===== src/rtl/decode_regfile_hilo_pkg.sv =====
// Shared decode constants and helpers for the decode-stage register file
// and its HI/LO unit.
package decode_regfile_hilo_pkg;

  // Primary opcodes used by immediate extension and R-type decode
  localparam logic [5:0] OP_SPECIAL = 6'h00;
  localparam logic [5:0] OP_ANDI    = 6'h0C;
  localparam logic [5:0] OP_ORI     = 6'h0D;
  localparam logic [5:0] OP_XORI    = 6'h0E;

  // SPECIAL funct codes touching HI/LO
  localparam logic [5:0] FN_MFHI  = 6'h10;
  localparam logic [5:0] FN_MTHI  = 6'h11;
  localparam logic [5:0] FN_MFLO  = 6'h12;
  localparam logic [5:0] FN_MTLO  = 6'h13;
  localparam logic [5:0] FN_MULT  = 6'h18;
  localparam logic [5:0] FN_MULTU = 6'h19;
  localparam logic [5:0] FN_DIV   = 6'h1A;
  localparam logic [5:0] FN_DIVU  = 6'h1B;

  // Mult/div tracking state: BUSY means a result is still owed to HI/LO
  typedef enum logic {
    MD_IDLE = 1'b0,
    MD_BUSY = 1'b1
  } md_state_t;

  // One-hot-ish flags for the HI/LO related instruction classes
  typedef struct packed {
    logic mfhi;
    logic mflo;
    logic mthi;
    logic mtlo;
    logic md;
  } hilo_op_t;

  // Classify an instruction by its HI/LO involvement
  function automatic hilo_op_t decode_hilo(input logic [5:0] opcode,
                                           input logic [5:0] funct);
    hilo_op_t op;
    logic     special;
    special = (opcode == OP_SPECIAL);
    op.mfhi = special && (funct == FN_MFHI);
    op.mflo = special && (funct == FN_MFLO);
    op.mthi = special && (funct == FN_MTHI);
    op.mtlo = special && (funct == FN_MTLO);
    op.md   = special && (funct == FN_MULT || funct == FN_MULTU ||
                          funct == FN_DIV  || funct == FN_DIVU);
    return op;
  endfunction

  // Logical immediates are zero-extended; everything else sign-extends
  function automatic logic is_zero_ext(input logic [5:0] opcode);
    return (opcode == OP_ANDI) || (opcode == OP_ORI) || (opcode == OP_XORI);
  endfunction

endpackage


===== src/rtl/decode_regfile_hilo_hilo_ctrl.sv =====
// HI/LO unit: holds HI and LO, tracks the outstanding mult/div, generates
// the issue pulse and stall, forwards a just-arrived result to mf* readers
// and flags unexpected completions.
//
// Handshake with the mult/div unit: md_issue is a single-cycle start pulse,
// asserted only for a valid, unstalled mult/div. The unit answers later with
// a single-cycle md_done carrying md_hi/md_lo. Only one operation may be in
// flight; a done pulse with nothing in flight is dropped and latches md_err.
module hilo_ctrl
  import decode_regfile_hilo_pkg::*;
#(
  parameter int DATA_W = 32
) (
  input  logic              clock,
  input  logic              reset,
  input  logic              instr_valid,
  input  hilo_op_t          op,
  input  logic [DATA_W-1:0] rs_value,
  input  logic              md_done,
  input  logic [DATA_W-1:0] md_hi,
  input  logic [DATA_W-1:0] md_lo,
  output logic [DATA_W-1:0] hi_value,
  output logic [DATA_W-1:0] lo_value,
  output logic              stall,
  output logic              md_issue,
  output logic              md_err,
  output md_state_t         md_state
);

  md_state_t         state_q;
  md_state_t         state_d;
  logic              pending;
  logic              md_accept;
  logic              hilo_user;
  logic              mthi_en;
  logic              mtlo_en;
  logic [DATA_W-1:0] hi_q;
  logic [DATA_W-1:0] lo_q;

  assign pending   = (state_q == MD_BUSY);
  assign md_accept = md_done & pending;
  assign hilo_user = op.mfhi | op.mflo | op.mthi | op.mtlo | op.md;
  assign mthi_en   = instr_valid & op.mthi & ~stall;
  assign mtlo_en   = instr_valid & op.mtlo & ~stall;
  assign md_state  = state_q;

  // A result arriving this cycle is visible to mf* immediately
  assign hi_value = md_accept ? md_hi : hi_q;
  assign lo_value = md_accept ? md_lo : lo_q;

  // Mult/div tracking state register
  always_ff @(posedge clock or negedge reset) begin
    if (!reset) state_q <= MD_IDLE;
    else        state_q <= state_d;
  end

  // Stall, issue and next tracking state; a new issue outranks completion
  always_comb begin
    state_d  = state_q;
    stall    = 1'b0;
    md_issue = 1'b0;
    stall    = instr_valid & pending & ~md_done & hilo_user;
    md_issue = reset & instr_valid & op.md & ~stall;
    if (md_issue)       state_d = MD_BUSY;
    else if (md_accept) state_d = MD_IDLE;
  end

  // HI/LO update: an mt* in the done cycle is younger than the result, so it wins
  always_ff @(posedge clock or negedge reset) begin
    if (!reset) begin
      hi_q <= '0;
      lo_q <= '0;
    end else begin
      if (md_accept) begin
        hi_q <= md_hi;
        lo_q <= md_lo;
      end
      if (mthi_en) hi_q <= rs_value;
      if (mtlo_en) lo_q <= rs_value;
    end
  end

  // Sticky error for a completion nobody asked for
  always_ff @(posedge clock or negedge reset) begin
    if (!reset)                   md_err <= 1'b0;
    else if (md_done && !pending) md_err <= 1'b1;
  end

endmodule


===== src/rtl/decode_regfile_hilo.sv =====
// Decode-stage register file: instruction field decode, writeback mux,
// write-through read ports, immediate extension and the HI/LO unit.
module decode_regfile_hilo
  import decode_regfile_hilo_pkg::*;
#(
  parameter int DATA_W = 32,
  parameter int ADDR_W = 5
) (
  input  logic              clock,
  input  logic              reset,
  input  logic              instr_valid,
  input  logic [31:0]       instruction,
  input  logic              RegWrite,
  input  logic              MemtoReg,
  input  logic              RegDst,
  input  logic              Jal,
  input  logic [DATA_W-1:0] mem_data,
  input  logic [DATA_W-1:0] ALU_result,
  input  logic [DATA_W-1:0] opcplus4,
  input  logic              md_done,
  input  logic [DATA_W-1:0] md_hi,
  input  logic [DATA_W-1:0] md_lo,
  output logic [DATA_W-1:0] read_data_1,
  output logic [DATA_W-1:0] read_data_2,
  output logic [DATA_W-1:0] Sign_extend,
  output logic              md_issue,
  output logic              stall,
  output logic              md_err,
  output md_state_t         md_state
);

  localparam int                NUM_REGS = 2 ** ADDR_W;
  localparam logic [ADDR_W-1:0] RA_ADDR  = ADDR_W'(NUM_REGS - 1);

  logic [5:0]        opcode;
  logic [5:0]        funct;
  logic [15:0]       imm;
  logic [ADDR_W-1:0] rs_a;
  logic [ADDR_W-1:0] rt_a;
  logic [ADDR_W-1:0] rd_a;
  hilo_op_t          op;
  logic              unused_shamt;

  logic              wen;
  logic [ADDR_W-1:0] waddr;
  logic [DATA_W-1:0] wdata;
  logic [DATA_W-1:0] hi_value;
  logic [DATA_W-1:0] lo_value;

  logic [DATA_W-1:0] regs [NUM_REGS];

  assign opcode       = instruction[31:26];
  assign funct        = instruction[5:0];
  assign imm          = instruction[15:0];
  assign rs_a         = ADDR_W'(instruction[25:21]);
  assign rt_a         = ADDR_W'(instruction[20:16]);
  assign rd_a         = ADDR_W'(instruction[15:11]);
  assign op           = decode_hilo(opcode, funct);
  assign unused_shamt = ^instruction[10:6];

  // Immediate extension
  always_comb begin
    Sign_extend = {{(DATA_W-16){imm[15]}}, imm};
    if (is_zero_ext(opcode)) Sign_extend = {{(DATA_W-16){1'b0}}, imm};
  end

  // Writeback select: mf* moves take over the port, else Jal > MemtoReg > ALU
  always_comb begin
    wen   = 1'b0;
    waddr = '0;
    wdata = '0;
    if (op.mfhi || op.mflo) begin
      waddr = rd_a;
      wdata = op.mfhi ? hi_value : lo_value;
      wen   = reset & instr_valid & ~stall & (rd_a != '0);
    end else begin
      waddr = Jal ? RA_ADDR : (RegDst ? rd_a : rt_a);
      wdata = Jal ? opcplus4 : (MemtoReg ? mem_data : ALU_result);
      wen   = reset & instr_valid & RegWrite & ~stall & (waddr != '0);
    end
  end

  // Register storage; reg0 is never targeted because wen excludes address 0
  always_ff @(posedge clock or negedge reset) begin
    if (!reset) begin
      for (int i = 0; i < NUM_REGS; i++) regs[i] <= '0;
    end else if (wen) begin
      regs[waddr] <= wdata;
    end
  end

  // Read ports with write-through of the data being written this cycle
  always_comb begin
    read_data_1 = '0;
    read_data_2 = '0;
    if (rs_a != '0) read_data_1 = (wen && waddr == rs_a) ? wdata : regs[rs_a];
    if (rt_a != '0) read_data_2 = (wen && waddr == rt_a) ? wdata : regs[rt_a];
  end

  hilo_ctrl #(
    .DATA_W (DATA_W)
  ) u_hilo (
    .clock       (clock),
    .reset       (reset),
    .instr_valid (instr_valid),
    .op          (op),
    .rs_value    (read_data_1),
    .md_done     (md_done),
    .md_hi       (md_hi),
    .md_lo       (md_lo),
    .hi_value    (hi_value),
    .lo_value    (lo_value),
    .stall       (stall),
    .md_issue    (md_issue),
    .md_err      (md_err),
    .md_state    (md_state)
  );

endmodule

===== config.mk =====
export PLATFORM = asap7
export DESIGN_NAME = decode_regfile_hilo
export DESIGN_NICKNAME = d
export VERILOG_FILES = /design/src/rtl/decode_regfile_hilo_pkg.sv /design/src/rtl/decode_regfile_hilo_hilo_ctrl.sv /design/src/rtl/decode_regfile_hilo.sv
export SDC_FILE = /design/constraint.sdc
export NUM_CORES = 2
export LEC_CHECK = 0
export BUFFER_PORTS_ARGS = -buffer_cell BUFx2_ASAP7_75t_R
export CAP_MARGIN = 0
export CORE_UTILIZATION = 57
export CORNER = BC
export CTS_CLUSTER_DIAMETER = 50
export DETAILED_ROUTE_END_ITERATION = 10
export PLACE_DENSITY_LB_ADDON = 0.08
export RECOVER_POWER = 25
export SLEW_MARGIN = 10
export SYNTH_ARGS = -nofsm -noshare
export SYNTH_HDL_FRONTEND = slang
export SYNTH_HIERARCHICAL = 1
export SYNTH_MINIMUM_KEEP_SIZE = 0
export SYNTH_SLANG_ARGS = --single-unit

===== constraint.sdc =====
# times in ps, capacitances in fF
create_clock -name clock -period 680 [get_ports clock]
set_input_delay 68 -clock clock [delete_from_list [all_inputs] [get_ports clock]]
set_output_delay 68 -clock clock [all_outputs]
set_load 0.5 [all_outputs]

===== asap7_excerpts/config.mk =====
# Excerpt of asap7/config.mk
# A value set with ?= is a default, which the design's own settings replace.
export DONT_USE_CELLS          = *x1p*_ASAP7* *xp*_ASAP7*
export DONT_USE_CELLS          += SDF* ICG*
export MIN_ROUTING_LAYER       ?= M2
export MIN_CLK_ROUTING_LAYER   ?= M4
export MAX_ROUTING_LAYER       ?= M7

===== asap7_excerpts/tech.lef =====
# Excerpt of asap7/lef/asap7_tech_1x_201209.lef
LAYER M1
  TYPE ROUTING ;
  DIRECTION VERTICAL ;
  PITCH 0.036 ;
  WIDTH 0.018 ;
END M1
LAYER M2
  TYPE ROUTING ;
  DIRECTION HORIZONTAL ;
  WIDTH 0.018 ;
  PITCH 0.045 0.036 ;
END M2
LAYER M3
  TYPE ROUTING ;
  DIRECTION VERTICAL ;
  PITCH 0.036 ;
  WIDTH 0.018 ;
END M3
LAYER M4
  TYPE ROUTING ;
  DIRECTION HORIZONTAL ;
  PITCH 0.048 ;
  WIDTH 0.024 ;
END M4
LAYER M5
  TYPE ROUTING ;
  DIRECTION VERTICAL ;
  PITCH 0.048 ;
  WIDTH 0.024 ;
END M5
LAYER M6
  TYPE ROUTING ;
  DIRECTION HORIZONTAL ;
  PITCH 0.064 ;
  WIDTH 0.032 ;
END M6
LAYER M7
  TYPE ROUTING ;
  DIRECTION VERTICAL ;
  PITCH 0.064 ;
  WIDTH 0.032 ;
  TYPE ROUTING ;
  DIRECTION VERTICAL ;
END M7
# Excerpt of asap7/lef/asap7sc7p5t_28_R_1x_220121a.lef
SITE asap7sc7p5t
  CLASS CORE ;
  SIZE 0.054 BY 0.270 ;
END asap7sc7p5t

===== asap7_excerpts/setRC.tcl =====
# Excerpt of asap7/setRC.tcl
# Resistance in kohm and capacitance in fF, per um of wire. Final timing uses extracted values instead.
set_layer_rc -layer M2 -resistance 4.62311E-02 -capacitance 1.84542E-01
set_layer_rc -layer M3 -resistance 3.63251E-02 -capacitance 1.53955E-01
set_layer_rc -layer M4 -resistance 2.03083E-02 -capacitance 1.89434E-01
set_layer_rc -layer M5 -resistance 1.93005E-02 -capacitance 1.71593E-01
set_layer_rc -layer M6 -resistance 1.18619E-02 -capacitance 1.76146E-01
set_layer_rc -layer M7 -resistance 1.25311E-02 -capacitance 1.47030E-01
set_wire_rc -signal -resistance 3.23151E-02 -capacitance 1.73323E-01
set_wire_rc -clock -resistance 5.13971E-02 -capacitance 1.44549E-01

===== asap7_excerpts/cells.lib =====
/* An excerpt, not the whole library; the values are those that the flow read. It holds, for a
   selection of cell families, the type with the most total area after synthesis. Some cells of the
   worst setup path after layout are included. Some of that path's arcs have their delay table, with
   only the index points near the path's slews and loads. Of an arc's conditions, only those that
   set its delay on the path are kept. All files have the units and conditions of the first.
   Everything else is left out. */
/* asap7/lib/NLDM/asap7sc7p5t_AO_RVT_FF_nldm_211120.lib.gz */
library (asap7sc7p5t_AO_RVT_FF_nldm_211120) {
  delay_model : table_lookup;
  capacitive_load_unit (1,ff);
  leakage_power_unit : "1pW";
  time_unit : "1ps";
  voltage_unit : "1V";
  nom_temperature : 0;
  nom_voltage : 0.77;
  operating_conditions (PVT_0P77V_0C) {
    process : 1;
    temperature : 0;
    voltage : 0.77;
  }
  lu_table_template (delay_template_7x7_x1) {
    variable_1 : input_net_transition;
    variable_2 : total_output_net_capacitance;
  }
  cell (AO21x1_ASAP7_75t_R) {
    area : 0.08748;
    leakage_power () {
      value : 82.0151;
    }
    pin (Y) {
      direction : output;
      function : "(A1 * A2) + (B)";
      max_capacitance : 46.08;
      timing () {
        related_pin : "B";
        timing_sense : positive_unate;
        timing_type : combinational;
        when : "(!A1 * A2)";
        cell_fall (delay_template_7x7_x1) {
          index_1 ("5, 10");
          index_2 ("0.72, 1.44, 2.88");
          values ( \
            "14.9859, 17.1689, 20.9613", \
            "16.1007, 18.2854, 22.0666" \
          );
        }
      }
    }
    pin (A1) {
      direction : input;
      capacitance : 0.620008;
      rise_capacitance : 0.620008;
      fall_capacitance : 0.611597;
    }
    pin (A2) {
      direction : input;
      capacitance : 0.634173;
      rise_capacitance : 0.634173;
      fall_capacitance : 0.634001;
    }
    pin (B) {
      direction : input;
      capacitance : 0.634463;
      rise_capacitance : 0.626818;
      fall_capacitance : 0.634463;
    }
  }
}
/* asap7/lib/NLDM/asap7sc7p5t_INVBUF_RVT_FF_nldm_220122.lib.gz */
library (asap7sc7p5t_INVBUF_RVT_FF_nldm_211120) {
  lu_table_template (delay_template_7x7_x1) {
    variable_1 : input_net_transition;
    variable_2 : total_output_net_capacitance;
  }
  cell (BUFx2_ASAP7_75t_R) {
    area : 0.0729;
    leakage_power () {
      value : 86.9786;
    }
    pin (Y) {
      direction : output;
      function : "A";
      max_capacitance : 92.16;
    }
    pin (A) {
      direction : input;
      capacitance : 0.577042;
      rise_capacitance : 0.577042;
      fall_capacitance : 0.576706;
    }
  }
  cell (BUFx3_ASAP7_75t_R) {
    area : 0.08748;
    pin (Y) {
      direction : output;
      function : "A";
      max_capacitance : 92.16;
      timing () {
        related_pin : "A";
        timing_sense : positive_unate;
        timing_type : combinational;
        cell_fall (delay_template_7x7_x1) {
          index_1 ("80, 160, 320");
          index_2 ("11.52, 23.04, 46.08");
          values ( \
            "37.8172, 47.0131, 64.9496", \
            "47.4446, 56.6964, 74.5096", \
            "61.3955, 71.0156, 88.8578" \
          );
        }
      }
    }
    pin (A) {
      direction : input;
      capacitance : 0.693513;
      rise_capacitance : 0.693366;
      fall_capacitance : 0.693513;
    }
  }
}
/* asap7/lib/NLDM/asap7sc7p5t_OA_RVT_FF_nldm_211120.lib.gz */
library (asap7sc7p5t_OA_RVT_FF_nldm_211120) {
  lu_table_template (delay_template_7x7_x1) {
    variable_1 : input_net_transition;
    variable_2 : total_output_net_capacitance;
  }
  cell (OA21x2_ASAP7_75t_R) {
    area : 0.10206;
    leakage_power () {
      value : 118.393;
    }
    pin (Y) {
      direction : output;
      function : "(A1 * B) + (A2 * B)";
      max_capacitance : 92.16;
    }
    pin (A1) {
      direction : input;
      capacitance : 0.618357;
      rise_capacitance : 0.61012;
      fall_capacitance : 0.618357;
    }
    pin (A2) {
      direction : input;
      capacitance : 0.64849;
      rise_capacitance : 0.64849;
      fall_capacitance : 0.648421;
    }
    pin (B) {
      direction : input;
      capacitance : 0.636321;
      rise_capacitance : 0.636321;
      fall_capacitance : 0.629252;
    }
  }
  cell (OAI21x1_ASAP7_75t_R) {
    area : 0.11664;
    pin (Y) {
      direction : output;
      function : "(!A1 * !A2) + (!B)";
      max_capacitance : 46.08;
      timing () {
        related_pin : "B";
        timing_sense : negative_unate;
        timing_type : combinational;
        when : "(!A1 * A2)";
        cell_fall (delay_template_7x7_x1) {
          index_1 ("20, 40, 80");
          index_2 ("0.72, 1.44, 2.88, 5.76");
          values ( \
            "9.66994, 11.7389, 15.2334, 21.1872", \
            "12.1052, 14.8063, 19.3571, 26.8192", \
            "15.1958, 18.5703, 24.6103, 34.2527" \
          );
        }
      }
    }
    pin (A1) {
      direction : input;
      capacitance : 1.23921;
      rise_capacitance : 1.23921;
      fall_capacitance : 1.22492;
    }
    pin (A2) {
      direction : input;
      capacitance : 1.07892;
      rise_capacitance : 1.07761;
      fall_capacitance : 1.07892;
    }
    pin (B) {
      direction : input;
      capacitance : 1.37889;
      rise_capacitance : 1.37827;
      fall_capacitance : 1.37889;
    }
  }
}
/* asap7/lib/NLDM/asap7sc7p5t_SIMPLE_RVT_FF_nldm_211120.lib.gz */
library (asap7sc7p5t_SIMPLE_RVT_FF_nldm_250407) {
  lu_table_template (delay_template_7x7) {
    variable_1 : input_net_transition;
    variable_2 : total_output_net_capacitance;
  }
  cell (AND2x2_ASAP7_75t_R) {
    area : 0.08748;
    pin (Y) {
      direction : output;
      function : "(A * B)";
      max_capacitance : 92.16;
      timing () {
        related_pin : "A";
        timing_sense : positive_unate;
        timing_type : combinational;
        cell_fall (delay_template_7x7) {
          index_1 ("5, 10, 20, 40");
          index_2 ("1.44, 2.88");
          values ( \
            "14.7889, 17.0451", \
            "16.4898, 18.7461", \
            "19.8157, 22.0731", \
            "25.0816, 27.4386" \
          );
        }
      }
    }
    pin (A) {
      direction : input;
      capacitance : 0.565527;
      rise_capacitance : 0.565527;
      fall_capacitance : 0.554236;
    }
    pin (B) {
      direction : input;
      capacitance : 0.577011;
      rise_capacitance : 0.576139;
      fall_capacitance : 0.577011;
    }
  }
  cell (NAND2x1_ASAP7_75t_R) {
    area : 0.08748;
    cell_leakage_power : 73.0228;
    leakage_power () {
      value : 73.0228;
    }
    pin (Y) {
      direction : output;
      function : "(!A) + (!B)";
      max_capacitance : 46.08;
      timing () {
        related_pin : "B";
        timing_sense : negative_unate;
        timing_type : combinational;
        cell_rise (delay_template_7x7) {
          index_1 ("40, 80");
          index_2 ("0.72, 1.44, 2.88");
          values ( \
            "13.3297, 16.99, 22.7989", \
            "18.2496, 23.0692, 30.6842" \
          );
        }
      }
    }
    pin (A) {
      direction : input;
      capacitance : 1.07898;
      rise_capacitance : 1.07898;
      fall_capacitance : 1.04531;
    }
    pin (B) {
      direction : input;
      capacitance : 1.08055;
      rise_capacitance : 1.07894;
      fall_capacitance : 1.08055;
    }
  }
  cell (OR3x1_ASAP7_75t_R) {
    area : 0.08748;
    pin (Y) {
      direction : output;
      function : "(A) + (B) + (C)";
      max_capacitance : 46.08;
      timing () {
        related_pin : "C";
        timing_sense : positive_unate;
        timing_type : combinational;
        cell_fall (delay_template_7x7) {
          index_1 ("80, 160");
          index_2 ("1.44, 2.88");
          values ( \
            "31.6153, 36.1276", \
            "38.5003, 43.2339" \
          );
        }
      }
    }
    pin (A) {
      direction : input;
      capacitance : 0.653695;
      rise_capacitance : 0.653695;
      fall_capacitance : 0.652467;
    }
    pin (B) {
      direction : input;
      capacitance : 0.613187;
      rise_capacitance : 0.60146;
      fall_capacitance : 0.613187;
    }
    pin (C) {
      direction : input;
      capacitance : 0.646268;
      rise_capacitance : 0.633163;
      fall_capacitance : 0.646268;
    }
  }
}
/* asap7/lib/NLDM/asap7sc7p5t_SEQ_RVT_FF_nldm_220123.lib */
library (asap7sc7p5t_SEQ_RVT_FF_nldm_220123) {
  lu_table_template (delay_template_7x7) {
    variable_1 : input_net_transition;
    variable_2 : total_output_net_capacitance;
  }
  cell (DFFASRHQNx1_ASAP7_75t_R) {
    area : 0.37908;
    leakage_power () {
      value : 190.671;
    }
    pin (QN) {
      direction : output;
      function : "IQN";
      max_capacitance : 46.08;
      timing () {
        related_pin : "CLK";
        timing_sense : non_unate;
        timing_type : rising_edge;
        cell_fall (delay_template_7x7) {
          index_1 ("10, 20");
          index_2 ("0.72, 1.44, 2.88, 5.76");
          values ( \
            "38.0546, 41.9779, 48.2945, 57.9249", \
            "40.8568, 44.7739, 51.0991, 60.73" \
          );
        }
      }
    }
    pin (CLK) {
      direction : input;
      capacitance : 0.503152;
      rise_capacitance : 0.503152;
      fall_capacitance : 0.502958;
    }
    pin (D) {
      direction : input;
      capacitance : 0.623429;
      rise_capacitance : 0.623429;
      fall_capacitance : 0.620511;
    }
    pin (RESETN) {
      direction : input;
      capacitance : 0.802909;
      rise_capacitance : 0.802909;
      fall_capacitance : 0.800303;
    }
    pin (SETN) {
      direction : input;
      capacitance : 1.16446;
      rise_capacitance : 1.16211;
      fall_capacitance : 1.16446;
    }
    ff (IQN,IQNN) {
      clear : "!SETN";
      clocked_on : "CLK";
      next_state : "!D";
      preset : "!RESETN";
    }
  }
}

Cells and area after synthesis, for the excerpt's cell types --
Cells by type:
- DFFASRHQNx1 | number 1058, total area 401.067 sq um
- NAND2x1 | number 1632, total area 142.767 sq um
- OA21x2 | number 1003, total area 102.366 sq um
- AO21x1 | number 688, total area 60.186 sq um
- BUFx2 | number 671, total area 48.916 sq um
- OR3x1 | number 411, total area 35.954 sq um
- AND2x2 | number 340, total area 29.743 sq um
- OAI21x1 | number 110, total area 12.830 sq um
- BUFx3 | number 95, total area 8.311 sq um
- types not in the excerpt (33) | number 2056, total area 202.662 sq um
- total | number 8064, total area 1044.803 sq um

Cell delays on the worst setup path of the routed design --
Loads are pin plus wire capacitance. Wire resistance can move a delay away from a plain table lookup.
Start of the path: path kind flip-flop to output port, launch clock arrival 81.3 ps
Arcs:
- DFFASRHQNx1 | pins CLK -> QN, transitions rise -> fall, wire delay to the input 0.0 ps, input transition 18.3 ps, load capacitance 2.00 fF, arc delay 46.7 ps, output arrival 128.0 ps
- BUFx2 | pins A -> Y, transitions fall -> fall, wire delay to the input 0.1 ps, input transition 22.7 ps, load capacitance 94.07 fF, arc delay 83.5 ps, output arrival 211.6 ps
- BUFx3 | pins A -> Y, transitions fall -> fall, wire delay to the input 85.2 ps, input transition 364.4 ps, load capacitance 38.60 fF, arc delay 78.9 ps, output arrival 375.7 ps
- OR3x1 | pins C -> Y, transitions fall -> fall, wire delay to the input 15.1 ps, input transition 90.7 ps, load capacitance 2.13 fF, arc delay 34.6 ps, output arrival 425.4 ps
- AND2x2 | pins A -> Y, transitions fall -> fall, wire delay to the input 0.2 ps, input transition 18.8 ps, load capacitance 0.66 fF, arc delay 18.2 ps, output arrival 443.8 ps
- AND2x2 | pins A -> Y, transitions fall -> fall, wire delay to the input 0.0 ps, input transition 6.1 ps, load capacitance 0.68 fF, arc delay 14.0 ps, output arrival 457.8 ps
- AO21x1 | pins B -> Y, transitions fall -> fall, wire delay to the input 0.0 ps, input transition 8.9 ps, load capacitance 0.78 fF, arc delay 16.0 ps, output arrival 473.8 ps
- AO21x1 | pins A2 -> Y, transitions fall -> fall, wire delay to the input 0.1 ps, input transition 8.9 ps, load capacitance 12.32 fF, arc delay 38.1 ps, output arrival 512.0 ps
- NAND2x1 | pins B -> Y, transitions fall -> rise, wire delay to the input 1.0 ps, input transition 71.7 ps, load capacitance 1.48 fF, arc delay 22.0 ps, output arrival 535.0 ps
- OAI21x1 | pins B -> Y, transitions rise -> fall, wire delay to the input 0.1 ps, input transition 34.6 ps, load capacitance 1.95 fF, arc delay 15.5 ps, output arrival 550.5 ps
- BUFx2 | pins A -> Y, transitions fall -> fall, wire delay to the input 0.2 ps, input transition 29.2 ps, load capacitance 1.16 fF, arc delay 19.9 ps, output arrival 570.5 ps
End of the path: arrival time 570.7 ps, data required time 612.0 ps, path slack 41.3 ps

==> flow_summary.json <==
{
  "status": "finished with violations",
  "violations": "max-capacitance violations, max-slew violations",
  "combPwrFrac": 0.282,
  "reg2reg_depth": 9,
  "tightest_slew_ps": 537,
  "grt_util_all_layers": 0.191,
  "seq_area_um2": 401,
  "wl_mm": 33.2,
  "power_mw": 7.16,
  "multi_input_comb_area_um2": 552,
  "maxSlewHeadroom": -0.678,
  "drive_gt1_frac": 0.339,
  "hold_class": "in2reg",
  "ys.flop_type": "DFFASRHQNx1",
  "ir_drop_mv": 4.44,
  "crit_start": "u_hilo/md_state",
  "worstReg2RegStart": "u_hilo/md_state",
  "fmax_mhz": 1570,
  "place_hpwl_mm": 20.6,
  "die_x_um": 44.8,
  "fill_cells": 9975,
  "synth_xor_area_frac": 0.000614,
  "yosys_warnings": 33,
  "synthArstFlopShare": 1.00,
  "fin_setup_tns_ps": 0,
  "num_io_pins": 300,
  "final_nets": 9039,
  "switching_share": 0.303,
  "p_int_mw": 4.99,
  "power_density_nw_per_um2": 6460,
  "crit_type": "reg2out",
  "seq_area_frac_synth": 0.384,
  "firstDrtPassIters": 5,
  "synth_comb_area_leader": "compound AO/OA/AOI/OAI gates",
  "synthCells": 8064,
  "grt_setup_unrepaired": "false",
  "crit_required_ps": 612,
  "place.gp.congestion": 0.610,
  "wire_per_inst_um": 3.58,
  "vias": 84156,
  "rows": 158,
  "ys_types": 42,
  "cts_sinks": 1058,
  "synth_area_um2": 1040,
  "startpoint_type": "flip-flop",
  "pwr-share-seq": 0.409,
  "port-buffer-count": 289,
  "grt_max_degree": 119,
  "syn_to_final_growth_pct": 6.12,
  "synth_fa_ha_area_frac": 0,
  "ys_ff_latch": 1058,
  "drt-vias-per-instance": 9.07,
  "cts_buffers": 57,
  "drv_cap": 5,
  "p_clk_frac": 0.309,
  "grt_pass1_vias": 70144,
  "coreArea_um2": 1820,
  "critPathCaptureType": "output pin",
  "diodes": 0,
  "setup_viol": 0,
  "synth_area_leader_cell": "DFFASRHQNx1",
  "hold_path.startpoint": "instr_valid",
  "reg2reg_to": "regs[619]",
  "cpPeakStageDelay_ps": 84,
  "syn_area_per_cell_um2": 0.130,
  "r2r_slack_ps": 150,
  "min_period_ps": 639,
  "critPathArrivalTime_ps": 571,
  "cts_root_buffer": "BUFx16f",
  "synth-simple-area-share": 0.236,
  "drcViolationCount": 0,
  "finalCritPeriodShare": 0.939,
  "hold_depth": 2,
  "grt_pass1_wl_mm": 46.2,
  "die_area_um2": 2010,
  "start_util": 0.573,
  "yosys.area.top_type_share": 0.384,
  "final_hold_viol_count": 0,
  "drtIter0Drc": 2452,
  "clk_path_buf_depth": 3,
  "clock_latency_ps": 85,
  "power_leakage_nw": 659,
  "synth_compound_area_frac": 0.292,
  "cp_cell_sequence": "BUFx2 > BUFx3 > OR3x1 > AND2x2 > AND2x2 > AO21x1 > AO21x1 > NAND2x1 > OAI21x1 > BUFx2",
  "drv_slew": 610,
  "clk_pin_slew_ps": 18,
  "fp.dieH_um": 44.8,
  "ys_top_cells_by_count": "1632 x NAND2x1, 1058 x DFFASRHQNx1, 1003 x OA21x2",
  "synthTopCellsByArea": "DFFASRHQNx1 38%, NAND2x1 14%, OA21x2 9.8%",
  "synth_most_common_cell": "NAND2x1",
  "skew_ps": 12.3,
  "worst_path_max_delay_cell": "BUFx2",
  "p_switching_mw": 2.17,
  "grt-ovfl-total": 0,
  "cts_tree": "built",
  "htreeDepth": 2,
  "ant_nets": 0,
  "crit_fanout": 91,
  "worst_hold_slack_ps": 9.92,
  "hold_path_end": "u_hilo/md_state"
}
sequential cells by signal, indices dropped and copies added (netlist names):
| name | cells |
|---|---|
| u_hilo/lo_q | 32 |
| u_hilo/md_state | 1 |
| u_hilo/md_err | 1 |
| u_hilo/hi_q | 32 |
| regs | 992 |
routing by layer:
metal | GRT usage | wire (um)
M2 | 0.432 | 9900
M3 | 0.394 | 16200
M4 | 0.0661 | 5820
M5 | 0.0437 | 1230
M6 | 0.00269 | 68
M7 | 0 | 3
cells in the final DEF, fill, tap and decap left out, types with 16 or more instances in the layout:
cell type and n:
OAI22x1 32, INVx1 517, OR2x2 119, NOR2x1 172, BUFx6f 52, TIEHIx1 1058, OA21x2 1003, OAI21x1 110
OA211x2 846, NAND2x1 1631, AO221x1 43, BUFx24 52, DFFASRHQNx1 1058, OR3x1 411, BUFx2 307, BUFx3 145
AND3x1 84, AND2x2 340, AND4x1 18, AOI21x1 16, AO31x2 61, AO21x1 688
worst max path at each step:
| stage | to | slack (ps) |
|---|---|---|
| floorplan | read_data_1[7] | 202 |
| global route | read_data_1[12] | 49 |
| global placement | read_data_1[29] | 127 |
| CTS | read_data_1[25] | 124 |
| detailed placement | read_data_1[29] | 126 |
| finish | read_data_1[12] | 41 |
critical path: cells and delay by family (launching register included):
family | cells | cell delay [ps]
buffers and inverters | 3 | 182
AOI/OAI and AO/OA | 3 | 70
DFF | 1 | 47
and+or+nand+nor | 4 | 89
cell type report:
class | instances | share of cell area
multi-input cells | 5633 | 0.498
inverters | 532 | 0.0213
repair buffers | 499 | 0.0385
flip-flops and latches | 1058 | 0.362
clock buffers | 90 | 0.0271
tie cells | 1058 | 0.0417
well taps | 396 | 0.0104
clock inverters | 14 | 0.00112
power groups by stage:
stage / Combinational, mW / Sequential, mW / Clock (mW)
5_1_grt: 2.08 / 2.95 / 2.27
4_1_cts: 1.98 / 2.92 / 2.20
2_1_floorplan: 1.69 / 2.93 / 0
6_report: 2.02 / 2.93 / 2.21
3_3_place_gp: 1.96 / 2.97 / 0
3_5_place_dp: 1.97 / 2.97 / 0
logic make-up (layout without fill, tap and decap cells):
family | count (synthesis) | after routing
compound gates | 2826 | 2826
xor+xnor | 4 | 4
buf+inv | 1371 | 1135
flops | 1058 | 1058
other cells | 2 | 1058
simple gates | 2803 | 2803
metrics by stage:
step / instance area (um2) / setup WS [ps] / cells / util
after floorplan: 1090 / 202 / 9120 / -
after global placement: 1080 / 127 / 9173 / 0.591
after detailed placement: 1080 / 126 / 9173 / 0.591
after CTS: 1110 / 124 / 9280 / 0.608
after global routing: 1110 / 48.8 / 9280 / 0.608
final: 1110 / 41.3 / 9280 / 0.608
repair_timing:
item                                   4_1_cts  5_1_grt
endpoints found under the hold margin       22        0
hold buffers                                 3        0
setup buffers                                0        0
resized for setup                            0        0
No activity file was read; power rests on OpenSTA's default activity.
